## config.mk

```make
export PLATFORM = ihp-sg13g2
export DESIGN_NAME = pcie
export DESIGN_NICKNAME = d
export VERILOG_FILES = /design/src/rtl/pcie_pkg.sv /design/src/rtl/pcie_vc_fifo.sv /design/src/rtl/pcie.sv
export SDC_FILE = /design/constraint.sdc
export NUM_CORES = 1
export LEC_CHECK = 0
export BUFFER_PORTS_ARGS = -buffer_cell sg13g2_buf_2
export CAP_MARGIN = 40
export CORE_ASPECT_RATIO = 1.25
export CORE_MARGIN = 18
export CORE_UTILIZATION = 61
export CTS_CLUSTER_DIAMETER = 30
export DETAILED_ROUTE_END_ITERATION = 6
export GPL_ROUTABILITY_DRIVEN = 0
export MAX_ROUTING_LAYER = Metal4
export PLACE_DENSITY = 0.85
export SYNTH_ARGS = -nofsm -noshare
export SYNTH_HDL_FRONTEND = slang
export SYNTH_SLANG_ARGS = --single-unit
```

## constraint.sdc

```tcl
create_clock -name CLK -period 1.7 [get_ports CLK]
set_input_delay 0.34 -clock CLK [delete_from_list [all_inputs] [get_ports CLK]]
set_output_delay 0.34 -clock CLK [all_outputs]
set_load 0.01 [all_outputs]
```

## src/rtl/pcie_pkg.sv

```systemverilog
// Shared constants, CONTROL bit indices and FSM state encoding for the pcie transmit path.
// The build option PCIE_ROUND_ROBIN_EN (used in pcie.sv) selects round-robin VC arbitration.
package pcie_pkg;

    localparam int DATA_W     = 8;
    localparam int NUM_VC     = 4;
    localparam int FIFO_DEPTH = 4;
    localparam int VC_W       = $clog2(NUM_VC);

    localparam int CTL_VC_LSB = 0;
    localparam int CTL_WR     = 2;
    localparam int CTL_EG     = 3;

    typedef enum logic [1:0] {
        ST_INIT   = 2'd0,
        ST_IDLE   = 2'd1,
        ST_ACTIVE = 2'd2,
        ST_ERROR  = 2'd3
    } state_t;

endpackage

```

## src/rtl/pcie_vc_fifo.sv

```systemverilog
// Single virtual-channel byte FIFO with show-ahead output; the parent never pushes
// when full unless it pops in the same cycle, and never pops when empty.
module pcie_vc_fifo
    import pcie_pkg::*;
#(
    parameter int DW    = DATA_W,
    parameter int DEPTH = FIFO_DEPTH
) (
    input  logic          CLK,
    input  logic          reset,
    input  logic          flush,
    input  logic          push,
    input  logic          pop,
    input  logic [DW-1:0] din,
    output logic [DW-1:0] dout,
    output logic          full,
    output logic          empty
);

    localparam int PW = $clog2(DEPTH);
    localparam int CW = PW + 1;

    logic [DW-1:0] mem_r [DEPTH];
    logic [PW-1:0] wr_ptr_r;
    logic [PW-1:0] rd_ptr_r;
    logic [CW-1:0] count_r;

    // Pointer and occupancy tracking; flush empties the FIFO without touching storage.
    always_ff @(posedge CLK or negedge reset) begin
        if (!reset) begin
            wr_ptr_r <= {PW{1'b0}};
            rd_ptr_r <= {PW{1'b0}};
            count_r  <= {CW{1'b0}};
        end else if (flush) begin
            wr_ptr_r <= {PW{1'b0}};
            rd_ptr_r <= {PW{1'b0}};
            count_r  <= {CW{1'b0}};
        end else begin
            if (push) wr_ptr_r <= wr_ptr_r + PW'(1);
            if (pop)  rd_ptr_r <= rd_ptr_r + PW'(1);
            count_r <= count_r + CW'(push) - CW'(pop);
        end
    end

    // Byte storage; contents are only meaningful between the pointers.
    always_ff @(posedge CLK) begin
        if (push) mem_r[wr_ptr_r] <= din;
    end

    assign dout  = mem_r[rd_ptr_r];
    assign full  = (count_r == CW'(DEPTH));
    assign empty = (count_r == CW'(0));

endmodule

```

## src/rtl/pcie.sv

```systemverilog
// Transmit path: write demux into NUM_VC byte FIFOs, arbiter, FSM and registered egress.
// Define PCIE_ROUND_ROBIN_EN for round-robin arbitration; otherwise VC0 has fixed priority.
module pcie
    import pcie_pkg::*;
(
    input  logic              CLK,
    input  logic              reset,
    input  logic              RESET,
    input  logic [3:0]        CONTROL,
    input  logic [DATA_W-1:0] DATA_IN,
    output logic [DATA_W-1:0] DATA,
    output logic              VALID_OUT
);

    state_t             state_r;
    logic [NUM_VC-1:0]  push_s;
    logic [NUM_VC-1:0]  pop_s;
    logic [NUM_VC-1:0]  full_s;
    logic [NUM_VC-1:0]  empty_s;
    logic [DATA_W-1:0]  dout_s [NUM_VC];
    logic               wr_en_s;
    logic [VC_W-1:0]    wr_vc_s;
    logic               eg_ok_s;
    logic               ovf_s;
    logic               all_empty_s;
    logic               pop_any_s;
    logic [VC_W-1:0]    pop_vc_s;
    logic [VC_W-1:0]    base_s;
    logic [VC_W-1:0]    idx_s;
    logic               hit_s;

    for (genvar v = 0; v < NUM_VC; v++) begin : g_vc
        pcie_vc_fifo u_fifo (
            .CLK   (CLK),
            .reset (reset),
            .flush (RESET),
            .push  (push_s[v]),
            .pop   (pop_s[v]),
            .din   (DATA_IN),
            .dout  (dout_s[v]),
            .full  (full_s[v]),
            .empty (empty_s[v])
        );
    end

    assign wr_en_s     = CONTROL[CTL_WR] && (state_r == ST_IDLE || state_r == ST_ACTIVE);
    assign wr_vc_s     = CONTROL[CTL_VC_LSB +: VC_W];
    assign eg_ok_s     = CONTROL[CTL_EG] && (state_r == ST_ACTIVE);
    assign all_empty_s = &empty_s;
    // A pop of the target VC in the same cycle frees the slot, so that write is legal.
    assign ovf_s       = wr_en_s && full_s[wr_vc_s] && !(pop_any_s && (pop_vc_s == wr_vc_s));
    assign push_s      = (wr_en_s && !ovf_s) ? (NUM_VC'(1) << wr_vc_s) : {NUM_VC{1'b0}};

`ifdef PCIE_ROUND_ROBIN_EN
    logic [VC_W-1:0] last_r;

    // Remembers the last granted VC so the search starts just after it.
    always_ff @(posedge CLK or negedge reset) begin
        if (!reset) begin
            last_r <= VC_W'(NUM_VC - 1);
        end else if (RESET) begin
            last_r <= VC_W'(NUM_VC - 1);
        end else if (pop_any_s) begin
            last_r <= pop_vc_s;
        end
    end

    assign base_s = last_r + VC_W'(1);
`else
    assign base_s = VC_W'(0);
`endif

    // Arbiter: first non-empty VC scanning upward from base_s, wrapping.
    always_comb begin
        pop_any_s = 1'b0;
        pop_vc_s  = VC_W'(0);
        idx_s     = VC_W'(0);
        hit_s     = 1'b0;
        for (int i = 0; i < NUM_VC; i++) begin
            idx_s     = base_s + VC_W'(i);
            hit_s     = eg_ok_s && !pop_any_s && !empty_s[idx_s];
            pop_vc_s  = hit_s ? idx_s : pop_vc_s;
            pop_any_s = pop_any_s | hit_s;
        end
        pop_s = pop_any_s ? (NUM_VC'(1) << pop_vc_s) : {NUM_VC{1'b0}};
    end

    // Link state machine; ERROR is sticky until a hard or soft reset.
    always_ff @(posedge CLK or negedge reset) begin
        if (!reset) begin
            state_r <= ST_INIT;
        end else if (RESET) begin
            state_r <= ST_INIT;
        end else begin
            case (state_r)
                ST_INIT:   state_r <= ST_IDLE;
                ST_IDLE:   state_r <= ovf_s ? ST_ERROR : (wr_en_s ? ST_ACTIVE : ST_IDLE);
                ST_ACTIVE: begin
                    if (ovf_s)                         state_r <= ST_ERROR;
                    else if (all_empty_s && !wr_en_s)  state_r <= ST_IDLE;
                    else                               state_r <= ST_ACTIVE;
                end
                ST_ERROR:  state_r <= ST_ERROR;
                default:   state_r <= ST_ERROR;
            endcase
        end
    end

    // Egress registers; idle cycles drive zero data.
    always_ff @(posedge CLK or negedge reset) begin
        if (!reset) begin
            DATA      <= {DATA_W{1'b0}};
            VALID_OUT <= 1'b0;
        end else if (RESET) begin
            DATA      <= {DATA_W{1'b0}};
            VALID_OUT <= 1'b0;
        end else begin
            DATA      <= pop_any_s ? dout_s[pop_vc_s] : {DATA_W{1'b0}};
            VALID_OUT <= pop_any_s;
        end
    end

endmodule

```

==> flow_metrics.py, run 1 <==
metrics = {
    "outcome": {
        "status": "complete, but fails checks",
        "violations": "fanout limit",
    },
    "synth": {
        "yosys.area_share.xor_xnor": 0.01633,
        "synth-simple-area-share": 0.1033,
        "yosysWarnings": 1,
        "syn_area_per_cell_um2": 22.62,
        "synth.area.mux_share": 0.2476,
        "syn_area_um2": 15110,
        "synth_comb_area_leader": "multiplexers",
        "synth_compound_area_frac": 0.03626,
        "yosysUniqueCellTypes": 34,
        "ys_seq_area_frac": 0.5415,
        "netlist_instances": 668,
        "ys_ff_latch": 167,
    },
    "finish": {
        "nFillCells": 930,
        "seq_area_um2": 8181,
        "multiInputGateArea_um2": 6098,
        "nets": 891,
        "diodes": 0,
        "syn2layout_area_growth_pct": 17.23,
        "stdcell_area_um2": 17710,
        "drive_gt1_frac": 0.1215,
    },
    "worst_hold_path": {
        "whs_path_depth": 2,
        "hold_class": "primary input to flop",
        "hp-start": "RESET",
        "min_to": "g_vc[1].u_fifo.count_r[1]",
    },
    "drt": {
        "drt-wirelength-per-cell_um": 31.96,
        "drt_iter0_drc": 305,
        "vias": 5844,
        "final_antenna_net_count": 0,
        "drtPass1Iterations": 4,
        "finalWirelength_um": 28160,
        "viasPerCell": 6.633,
        "drc": 0,
    },
    "clocking": {
        "cts_num_sinks": 167,
        "clk_root_buffer_cell": "buf_8",
        "path_clk_slew_ps": 30,
        "htree_levels": 5,
        "clk_latency_ps": 370,
        "tritoncts": "done",
        "cts-hold-fix-buffers": 0,
        "cts.path.max_buffers": 3,
        "cts_buffers": 49,
    },
    "floorplanning": {
        "initial_core_util": 0.6199,
        "die_x_um": 176.8,
        "nWellTaps": 0,
        "row_count": 46,
        "coreArea_um2": 24370,
        "die_area_um2": 37470,
        "die_h_um": 212.0,
        "boundaryPins": 24,
    },
    "sta": {
        "layout_setup_ws_ps": 38.87,
        "slew_viol_final": 0,
        "drv_fanout": 1,
        "fin_crit_sh": 0.9771,
        "min_period_ps": 1661,
        "hold_violations": 0,
        "slew_headroom": 0.8451,
        "clock_skew_ps": 9.687,
        "hold_ws_ps": 155.5,
        "fin_setup_tns_ps": 0,
        "setup_violations": 0,
        "worst_pin_slew_ps": 388.4,
        "max_clock_freq_mhz": 602.0,
    },
    "grt": {
        "grt_usage": 0.1407,
        "gr-total-overflow": 0,
        "grt_pass1_wl_um": 43120,
        "grt_pass1_vias": 5892,
        "grt_start_max_net_pins": 17,
        "antenna_found_initial": 0,
    },
    "critical_path": {
        "critPathLaunchType": "flop",
        "critPathSlowestCell": "and3_2",
        "worstPathCellList": "xor2_1, and2_1, nand3_1, buf_1, nor2_2, and3_2, mux2_1",
        "timing.rr.end": "g_vc[3].u_fifo.mem_r[3][0]",
        "required_ps": 1940,
        "critPathArrivalTime_ps": 1910,
        "endpoint_kind": "flop",
        "regToRegStartpoint": "state_r[0]",
        "crit_type": "flop to flop",
        "crit_fanout": 8,
        "r2r_cells": 7,
        "cpPeakStageDelay_ps": 280,
        "rrSetupSlack_ps": 40,
    },
    "flow_run": {
        "maxCapViolCount": 0,
    },
    "pwr": {
        "cellLeakagePower_nw": 555.8,
        "ir_drop_mv": 9.536,
        "power.density_nw_per_um2": 612.4,
    },
    "placement": {
        "place_area_um2": 16110,
        "portBuffers": 23,
        "place_ws_ps": -11.60,
        "hpwlAfterDp_um": 18740,
    },
}
[flip-flops by register name, summed over array words and instances (netlist names)]
name                  flops
g_vc.u_fifo.count_r      12
state_r                   2
g_vc.u_fifo.rd_ptr_r      8
g_vc.u_fifo.mem_r       128
VALID_OUT                 1
DATA                      8
g_vc.u_fifo.wr_ptr_r      8
[per-stage QoR]
stage,utilization,instances,power [mW]
global route,0.7268,881,11.10
global placement,0.6609,818,6.692
finish,0.7268,881,10.85
CTS,0.7242,874,10.83
detailed placement,0.6609,818,6.734
floorplan,-,795,6.519
[power breakdown]
part           internal, mW  switching (mW)  total (mW)
Sequential             5.77           0.134        5.91
Combinational         0.473           0.355       0.828
Clock                  2.80            1.31        4.11
Total                  9.05            1.80        10.8
[synthesized netlist by cell type, drive strengths merged]
library cell / instances / area [um^2]
dfrbpq: 167 / 8181
mux2: 139 / 2522
buf: 74 / 769.3
nor2: 45 / 330.2
mux4: 32 / 1219
nor3: 32 / 319.3
o21ai: 26 / 235.9
a21oi: 23 / 225.0
nand2: 21 / 156.0
and2: 15 / 136.1
nand3: 11 / 99.79
or2: 11 / 99.79
inv: 10 / 54.43
xnor2: 9 / 130.6
xor2: 8 / 116.1
nand2b: 7 / 63.50
and3: 6 / 76.20
nand3b: 6 / 76.20
or3: 6 / 76.20
nand4: 4 / 43.55
nor2b: 4 / 36.29
a22oi: 3 / 32.55
nor4: 3 / 32.66
a21o: 2 / 25.40
a221oi: 2 / 29.03
or4: 1 / 14.52
tiehi: 1 / 7.258
[per-layer routing]
| metal | track usage | vias up | routed length [um] |
|---|---|---|---|
| Metal1 | - | 2811 | - |
| Metal2 | 0.2865 | 2755 | 15880 |
| Metal3 | 0.1316 | 278 | 10460 |
| Metal4 | 0.006581 | 0 | 1822 |
| Metal5 | - | - | 0 |
[kinds of logic after synthesis]
family / after synthesis
compound gates: 56
xor+xnor: 17
buf+inv: 84
flops: 167
mux: 171
other cells: 1
simple gates: 172
[critical path: cells and delay by family, from the launching register on]
family | cells | cell delay (ps)
buffers and inverters | 1 | 130
muxes | 1 | 210
and+or+nand+nor | 4 | 730
DFF | 1 | 240
xor gates and xnor gates | 1 | 220
[timing repair]
| item | CTS | global route |
|---|---|---|
| resized for setup | 0 | 4 |
| endpoints found under the setup margin | 0 | 51 |
| endpoints found under the hold margin | 0 | 0 |
| setup buffers | 0 | 7 |
[cell type report]
type / instances / area share
clock inverters: 7 / 0.002151
tie cells: 128 / 0.05245
inverters: 10 / 0.003073
repair buffers: 104 / 0.05122
flip-flops and latches: 167 / 0.4619
multi-input cells: 416 / 0.3443
clock buffers: 49 / 0.08492
[worst max path at each step]
stage | cells after the start | slack, ps | from | end
after floorplan | 9 | 190 | CONTROL[0] | g_vc[2].u_fifo.mem_r[0][0]
after global placement | 10 | 50 | CONTROL[3] | DATA[4]
after detailed placement | 7 | -10 | CONTROL[3] | g_vc[3].u_fifo.mem_r[3][0]
after CTS | 6 | 10 | state_r[1] | g_vc[3].u_fifo.mem_r[3][0]
after global routing | 7 | -20 | state_r[0] | g_vc[3].u_fifo.mem_r[3][0]
final | 7 | 40 | state_r[0] | g_vc[3].u_fifo.mem_r[3][0]
[cell usage in the layout, fill, tap and decap left out, types with 5 or more instances in the layout]
master    synthesis  final
nand2_1          20     20
inv_1            10     17
buf_1            37     58
mux4_1           32     32
mux2_1          139    139
xnor2_1           9      9
xor2_1            8      8
nand2b_1          7      7
buf_4             9     10
or3_1             6      5
dfrbpq_1        167    167
o21ai_1          26     26
nor3_1           28     28
buf_16            0     16
nand3b_1          6      6
tiehi             1    128
and2_1           15     15
a21oi_1          20     20
buf_2            20     35
nor2_1           44     44
nand3_1          11     11
buf_8             8     34
or2_1            11     11
Power figures use the tool's default switching activity.
==> run 2, diff against run 1 <==
--- a/config.mk
+++ b/config.mk
@@ -15,6 +15,7 @@
 export GPL_ROUTABILITY_DRIVEN = 0
 export MAX_ROUTING_LAYER = Metal4
 export PLACE_DENSITY = 0.85
+export SKIP_LAST_GASP = 1
 export SYNTH_ARGS = -nofsm -noshare
 export SYNTH_HDL_FRONTEND = slang
 export SYNTH_SLANG_ARGS = --single-unit
==> constraint.sdc (replaced) <==
create_clock -name CLK -period 1.8 [get_ports CLK]
set_input_delay 0.36 -clock CLK [delete_from_list [all_inputs] [get_ports CLK]]
set_output_delay 0.36 -clock CLK [all_outputs]
set_load 0.01 [all_outputs]
==> flow_metrics.py, run 2 (synthesis gave the netlist of run 1 again) <==
metrics = {
    "drt": {
        "viasPerCell": 6.486,
        "wl_metal3_um": 10310,
        "wl_metal2_um": 15030,
        "drt-wirelength-per-cell_um": 30.66,
        "drt_iter0_drc": 352,
        "finalWirelength_um": 26650,
        "dr_wl_metal4_um": 1298,
        "top_layer_used": "Metal4",
        "drtPass1Iterations": 5,
        "vias": 5636,
        "final_antenna_net_count": 0,
        "drc": 0,
    },
    "critical_path": {
        "critPathArrivalTime_ps": 1920,
        "crit_type": "flop to flop",
        "r2r_cells": 7,
        "endpoint_kind": "flop",
        "required_ps": 2040,
        "crit_fanout": 8,
        "critPathLaunchType": "flop",
        "rrSetupSlack_ps": 120,
        "timing.rr.end": "g_vc[3].u_fifo.mem_r[0][2]",
        "regToRegStartpoint": "state_r[0]",
    },
    "floorplanning": {
        "die_area_um2": 37470,
        "die_h_um": 212.0,
        "initial_core_util": 0.6199,
        "nWellTaps": 0,
        "row_count": 46,
        "coreArea_um2": 24370,
        "boundaryPins": 24,
        "die_x_um": 176.8,
    },
    "finish": {
        "fin_cells": 869,
        "final_cell_mix": "dfrbpq_1 (167), mux2_1 (139), tiehi (128)",
        "utilization": 0.7201,
        "drive_gt1_frac": 0.1093,
        "largest_reg_flops": 128,
        "syn2layout_area_growth_pct": 16.15,
        "largest-register": "g_vc.u_fifo.mem_r",
        "top_regs": "g_vc.u_fifo.mem_r (128), g_vc.u_fifo.count_r (12)",
        "final_common_cell": "dfrbpq_1",
        "nets": 879,
        "diodes": 0,
    },
    "clocking": {
        "clk_latency_ps": 370,
        "tritoncts": "done",
        "htree_levels": 5,
        "cts_num_sinks": 167,
        "cts-resized-gates": 0,
        "cts_buffers": 49,
        "path_clk_slew_ps": 30,
        "cts.path.max_buffers": 3,
        "clk_root_buffer_cell": "buf_8",
    },
    "sta": {
        "rsz0062_at_grt": "no",
        "min_period_ps": 1675,
        "fin_setup_tns_ps": 0,
        "hold_ws_ps": 177.4,
        "slew_headroom": 0.8728,
        "fin_crit_sh": 0.9306,
        "worst_pin_slew_ps": 318.9,
        "clock_skew_ps": 9.141,
        "setup_violations": 0,
        "drv_fanout": 1,
        "slew_viol_final": 0,
        "max_clock_freq_mhz": 597.0,
        "hold_violations": 0,
    },
    "pwr": {
        "power.density_nw_per_um2": 580.9,
        "power_mw": 10.19,
        "cellLeakagePower_nw": 565.9,
        "ir_drop_mv": 5.396,
    },
    "outcome": {
        "violations": "fanout limit",
        "status": "complete, but fails checks",
    },
    "grt": {
        "gr-total-overflow": 0,
        "grt_usage": 0.1355,
        "grt_pass1_wl_um": 41930,
        "grt_pass1_vias": 5825,
        "antenna_found_initial": 0,
        "grt_start_max_net_pins": 17,
    },
    "worst_hold_path": {
        "whs_path_depth": 2,
        "hp-start": "RESET",
        "hold_class": "primary input to flop",
        "min_to": "state_r[0]",
    },
    "placement": {
        "portBuffers": 23,
        "hpwlAfterDp_um": 18490,
        "placed_cells": 811,
    },
    "flow_run": {
        "maxCapViolCount": 0,
    },
}
==> run 2: cell count changes in the layout (fill, tap and decap cells not counted) <==
cell,delta
buf_1,-3
and3_2,-2
and3_1,+2
buf_4,-8
buf_8,-1
or3_1,+1
or3_2,-1
==> run 2: worst max-delay path by stage <==
stage,startpoint,endpoint,cells past startpoint
floorplan,CONTROL[0],g_vc[2].u_fifo.mem_r[0][0],9
global placement,CONTROL[3],DATA[1],8
detailed placement,CONTROL[3],DATA[3],9
CTS,state_r[0],DATA[3],8
global route,state_r[0],g_vc[3].u_fifo.mem_r[0][0],7
finish,state_r[0],g_vc[3].u_fifo.mem_r[0][2],7
==> run 2: cell type report <==
class | count | area [um^2]
clock buffer | 49 | 1504
clock inverter | 7 | 38.10
fill | 936 | 6822
inverter | 10 | 54.43
multi-input combinational | 416 | 6096
sequential | 167 | 8181
tie | 128 | 929.0
timing repair buffer | 92 | 745.7
==> run 2: power by group <==
group,switching [mW],internal (mW)
logic,0.321,0.442
registers,0.120,5.45
clock network,1.21,2.64
total,1.65,8.54
==> run 2: per-layer routing <==
layer,GRT usage,vias to the layer above
Metal2,0.2725,2641
Metal1,-,2790
Metal5,-,-
Metal4,0.002513,0
Metal3,0.1323,205
==> run 2: through the flow <==
step / cell area (um^2) / setup WS [ps]
after floorplan: 16030 / 270.0
after global placement: 15990 / -18.14
after detailed placement: 15990 / -59.43
after CTS: 17530 / 86.23
after global routing: 17550 / 39.39
final: 17550 / 125.0
==> run 2: repair_timing <==
| action | CTS | global route |
|---|---|---|
| setup buffers | 0 | 2 |
| hold buffers | 0 | 0 |
| setup endpoints to repair | 0 | 7 |
| endpoints found under the hold margin | 0 | 0 |
==> run 2: worst max-delay path: stages, from the launching register on <==
cell      delay (ps)
dfrbpq_1         230
xor2_1           210
and2_1           160
nand3_1          230
or2_1            240
nor3_2           120
buf_4            180
mux2_1           180
==> run 3, diff against run 2 <==
--- a/config.mk
+++ b/config.mk
@@ -7,7 +7,6 @@
 export LEC_CHECK = 0
 export BUFFER_PORTS_ARGS = -buffer_cell sg13g2_buf_2
 export CAP_MARGIN = 40
-export CORE_ASPECT_RATIO = 1.25
 export CORE_MARGIN = 18
 export CORE_UTILIZATION = 61
 export CTS_CLUSTER_DIAMETER = 30
==> constraint.sdc (replaced) <==
create_clock -name CLK -period 1.8 [get_ports CLK]
set_input_delay 0.36 -clock CLK [delete_from_list [all_inputs] [get_ports CLK]]
set_output_delay 0.36 -clock CLK [all_outputs]
set_load 0.005 [all_outputs]
==> flow_metrics.py, run 3 (synthesis gave the netlist of run 1 again) <==
metrics = {
    "critical_path": {
        "critPathLaunchType": "flop",
        "r2r_cells": 8,
        "rrSetupSlack_ps": 120,
        "endpoint_kind": "flop",
        "crit_type": "flop to flop",
        "timing.rr.end": "DATA[1]",
        "critPathArrivalTime_ps": 1910,
        "crit_fanout": 8,
        "regToRegStartpoint": "state_r[0]",
        "required_ps": 2030,
    },
    "grt": {
        "grt_pass1_wl_um": 41090,
        "grt_pass1_vias": 5827,
        "grt_usage": 0.1327,
        "grt_start_max_net_pins": 17,
        "gr-total-overflow": 0,
        "antenna_found_initial": 0,
    },
    "finish": {
        "nets": 876,
        "top_regs": "g_vc.u_fifo.mem_r (128), g_vc.u_fifo.count_r (12)",
        "seq_area_um2": 8181,
        "final_common_cell": "dfrbpq_1",
        "largest-register": "g_vc.u_fifo.mem_r",
        "multiInputGateArea_um2": 6104,
        "syn2layout_area_growth_pct": 16.16,
        "stdcell_area_um2": 17550,
        "diodes": 0,
        "drive_gt1_frac": 0.1143,
        "nFillCells": 957,
        "largest_reg_flops": 128,
        "final_cell_mix": "dfrbpq_1 (167), mux2_1 (139), tiehi (128)",
        "utilization": 0.7215,
    },
    "drt": {
        "viasPerCell": 6.493,
        "vias": 5623,
        "final_antenna_net_count": 0,
        "drt_iter0_drc": 376,
        "drc": 0,
        "drtPass1Iterations": 5,
        "drt-wirelength-per-cell_um": 30.36,
        "finalWirelength_um": 26290,
    },
    "worst_hold_path": {
        "hp-start": "RESET",
        "hold_class": "primary input to flop",
        "whs_path_depth": 2,
        "min_to": "state_r[1]",
    },
    "floorplanning": {
        "boundaryPins": 24,
        "initial_core_util": 0.6211,
        "nWellTaps": 0,
        "die_x_um": 193.4,
        "die_h_um": 193.4,
        "coreArea_um2": 24330,
        "row_count": 41,
        "die_area_um2": 37400,
    },
    "placement": {
        "portBuffers": 23,
        "place_area_um2": 16000,
        "hpwlAfterDp_um": 18500,
    },
    "sta": {
        "min_period_ps": 1681,
        "clock_skew_ps": 8.808,
        "setup_violations": 0,
        "drv_fanout": 1,
        "slew_viol_final": 0,
        "max_clock_freq_mhz": 595.0,
        "fin_crit_sh": 0.9337,
        "fin_setup_tns_ps": 0,
        "worst_pin_slew_ps": 378.6,
        "hold_violations": 0,
        "slew_headroom": 0.8490,
        "hold_ws_ps": 147.3,
    },
    "pwr": {
        "ir_drop_mv": 8.743,
        "power_mw": 10.20,
        "cellLeakagePower_nw": 556.9,
        "power.density_nw_per_um2": 581.0,
    },
    "clocking": {
        "clk_latency_ps": 370,
        "tritoncts": "done",
        "cts_num_sinks": 167,
        "htree_levels": 5,
        "cts_buffers": 49,
        "clk_root_buffer_cell": "buf_8",
        "path_clk_slew_ps": 30,
        "cts.path.max_buffers": 3,
    },
    "outcome": {
        "violations": "fanout limit",
        "status": "complete, but fails checks",
    },
    "flow_run": {
        "maxCapViolCount": 0,
    },
}
-- run 3: metrics by stage --
stage	instances	worst slack [ps]
after floorplan	795	270.0
after global placement	810	80.12
after detailed placement	810	-4.847
after CTS	866	158.9
after global routing	866	-2.238
final	866	119.3
-- run 3: where the power goes --
part / internal, mW / total (mW) / switching (mW)
Sequential: 5.45 / 5.58 / 0.130
Clock: 2.65 / 3.87 / 1.22
Combinational: 0.441 / 0.746 / 0.305
-- run 3: critical path, cell delays in order, from the launching register on --
cell,delay (ps)
dfrbpq_1,210
nand3b_1,120
buf_1,150
nor2_1,220
nand2_1,220
buf_1,260
mux2_1,210
nor2_1,40
nor3_1,110
-- run 3: how the worst max path moves through the flow --
stage	end	start
after floorplan	g_vc[2].u_fifo.mem_r[0][0]	CONTROL[0]
after detailed placement	DATA[6]	CONTROL[3]
after global routing	DATA[1]	state_r[0]
final	DATA[1]	state_r[0]
after CTS	g_vc[2].u_fifo.mem_r[0][1]	g_vc[2].u_fifo.count_r[0]
after global placement	DATA[1]	CONTROL[3]
-- run 3: what timing repair did --
action                     4_1_cts  5_1_grt
setup endpoints to repair        0        7
hold buffers                     0        0
resized for setup                0        2
setup buffers                    0        0
-- run 3: final cells by class --
| cell class | instances | area share |
|---|---|---|
| multi-input cells | 416 | 0.3478 |
| clock inverters | 7 | 0.002171 |
| clock buffers | 49 | 0.08570 |
| repair buffers | 89 | 0.04218 |
| inverters | 10 | 0.003101 |
| flip-flops and latches | 167 | 0.4661 |
| tie cells | 128 | 0.05293 |
-- run 3: layer usage --
layer	wire length, um	part of all wire	vias to the layer above	GRT usage
Metal1	-	-	2784	-
Metal2	14160	0.54	2644	0.2509
Metal3	10940	0.42	195	0.1417
Metal4	1196	0.045	0	0.003107
Metal5	0	0	-	-
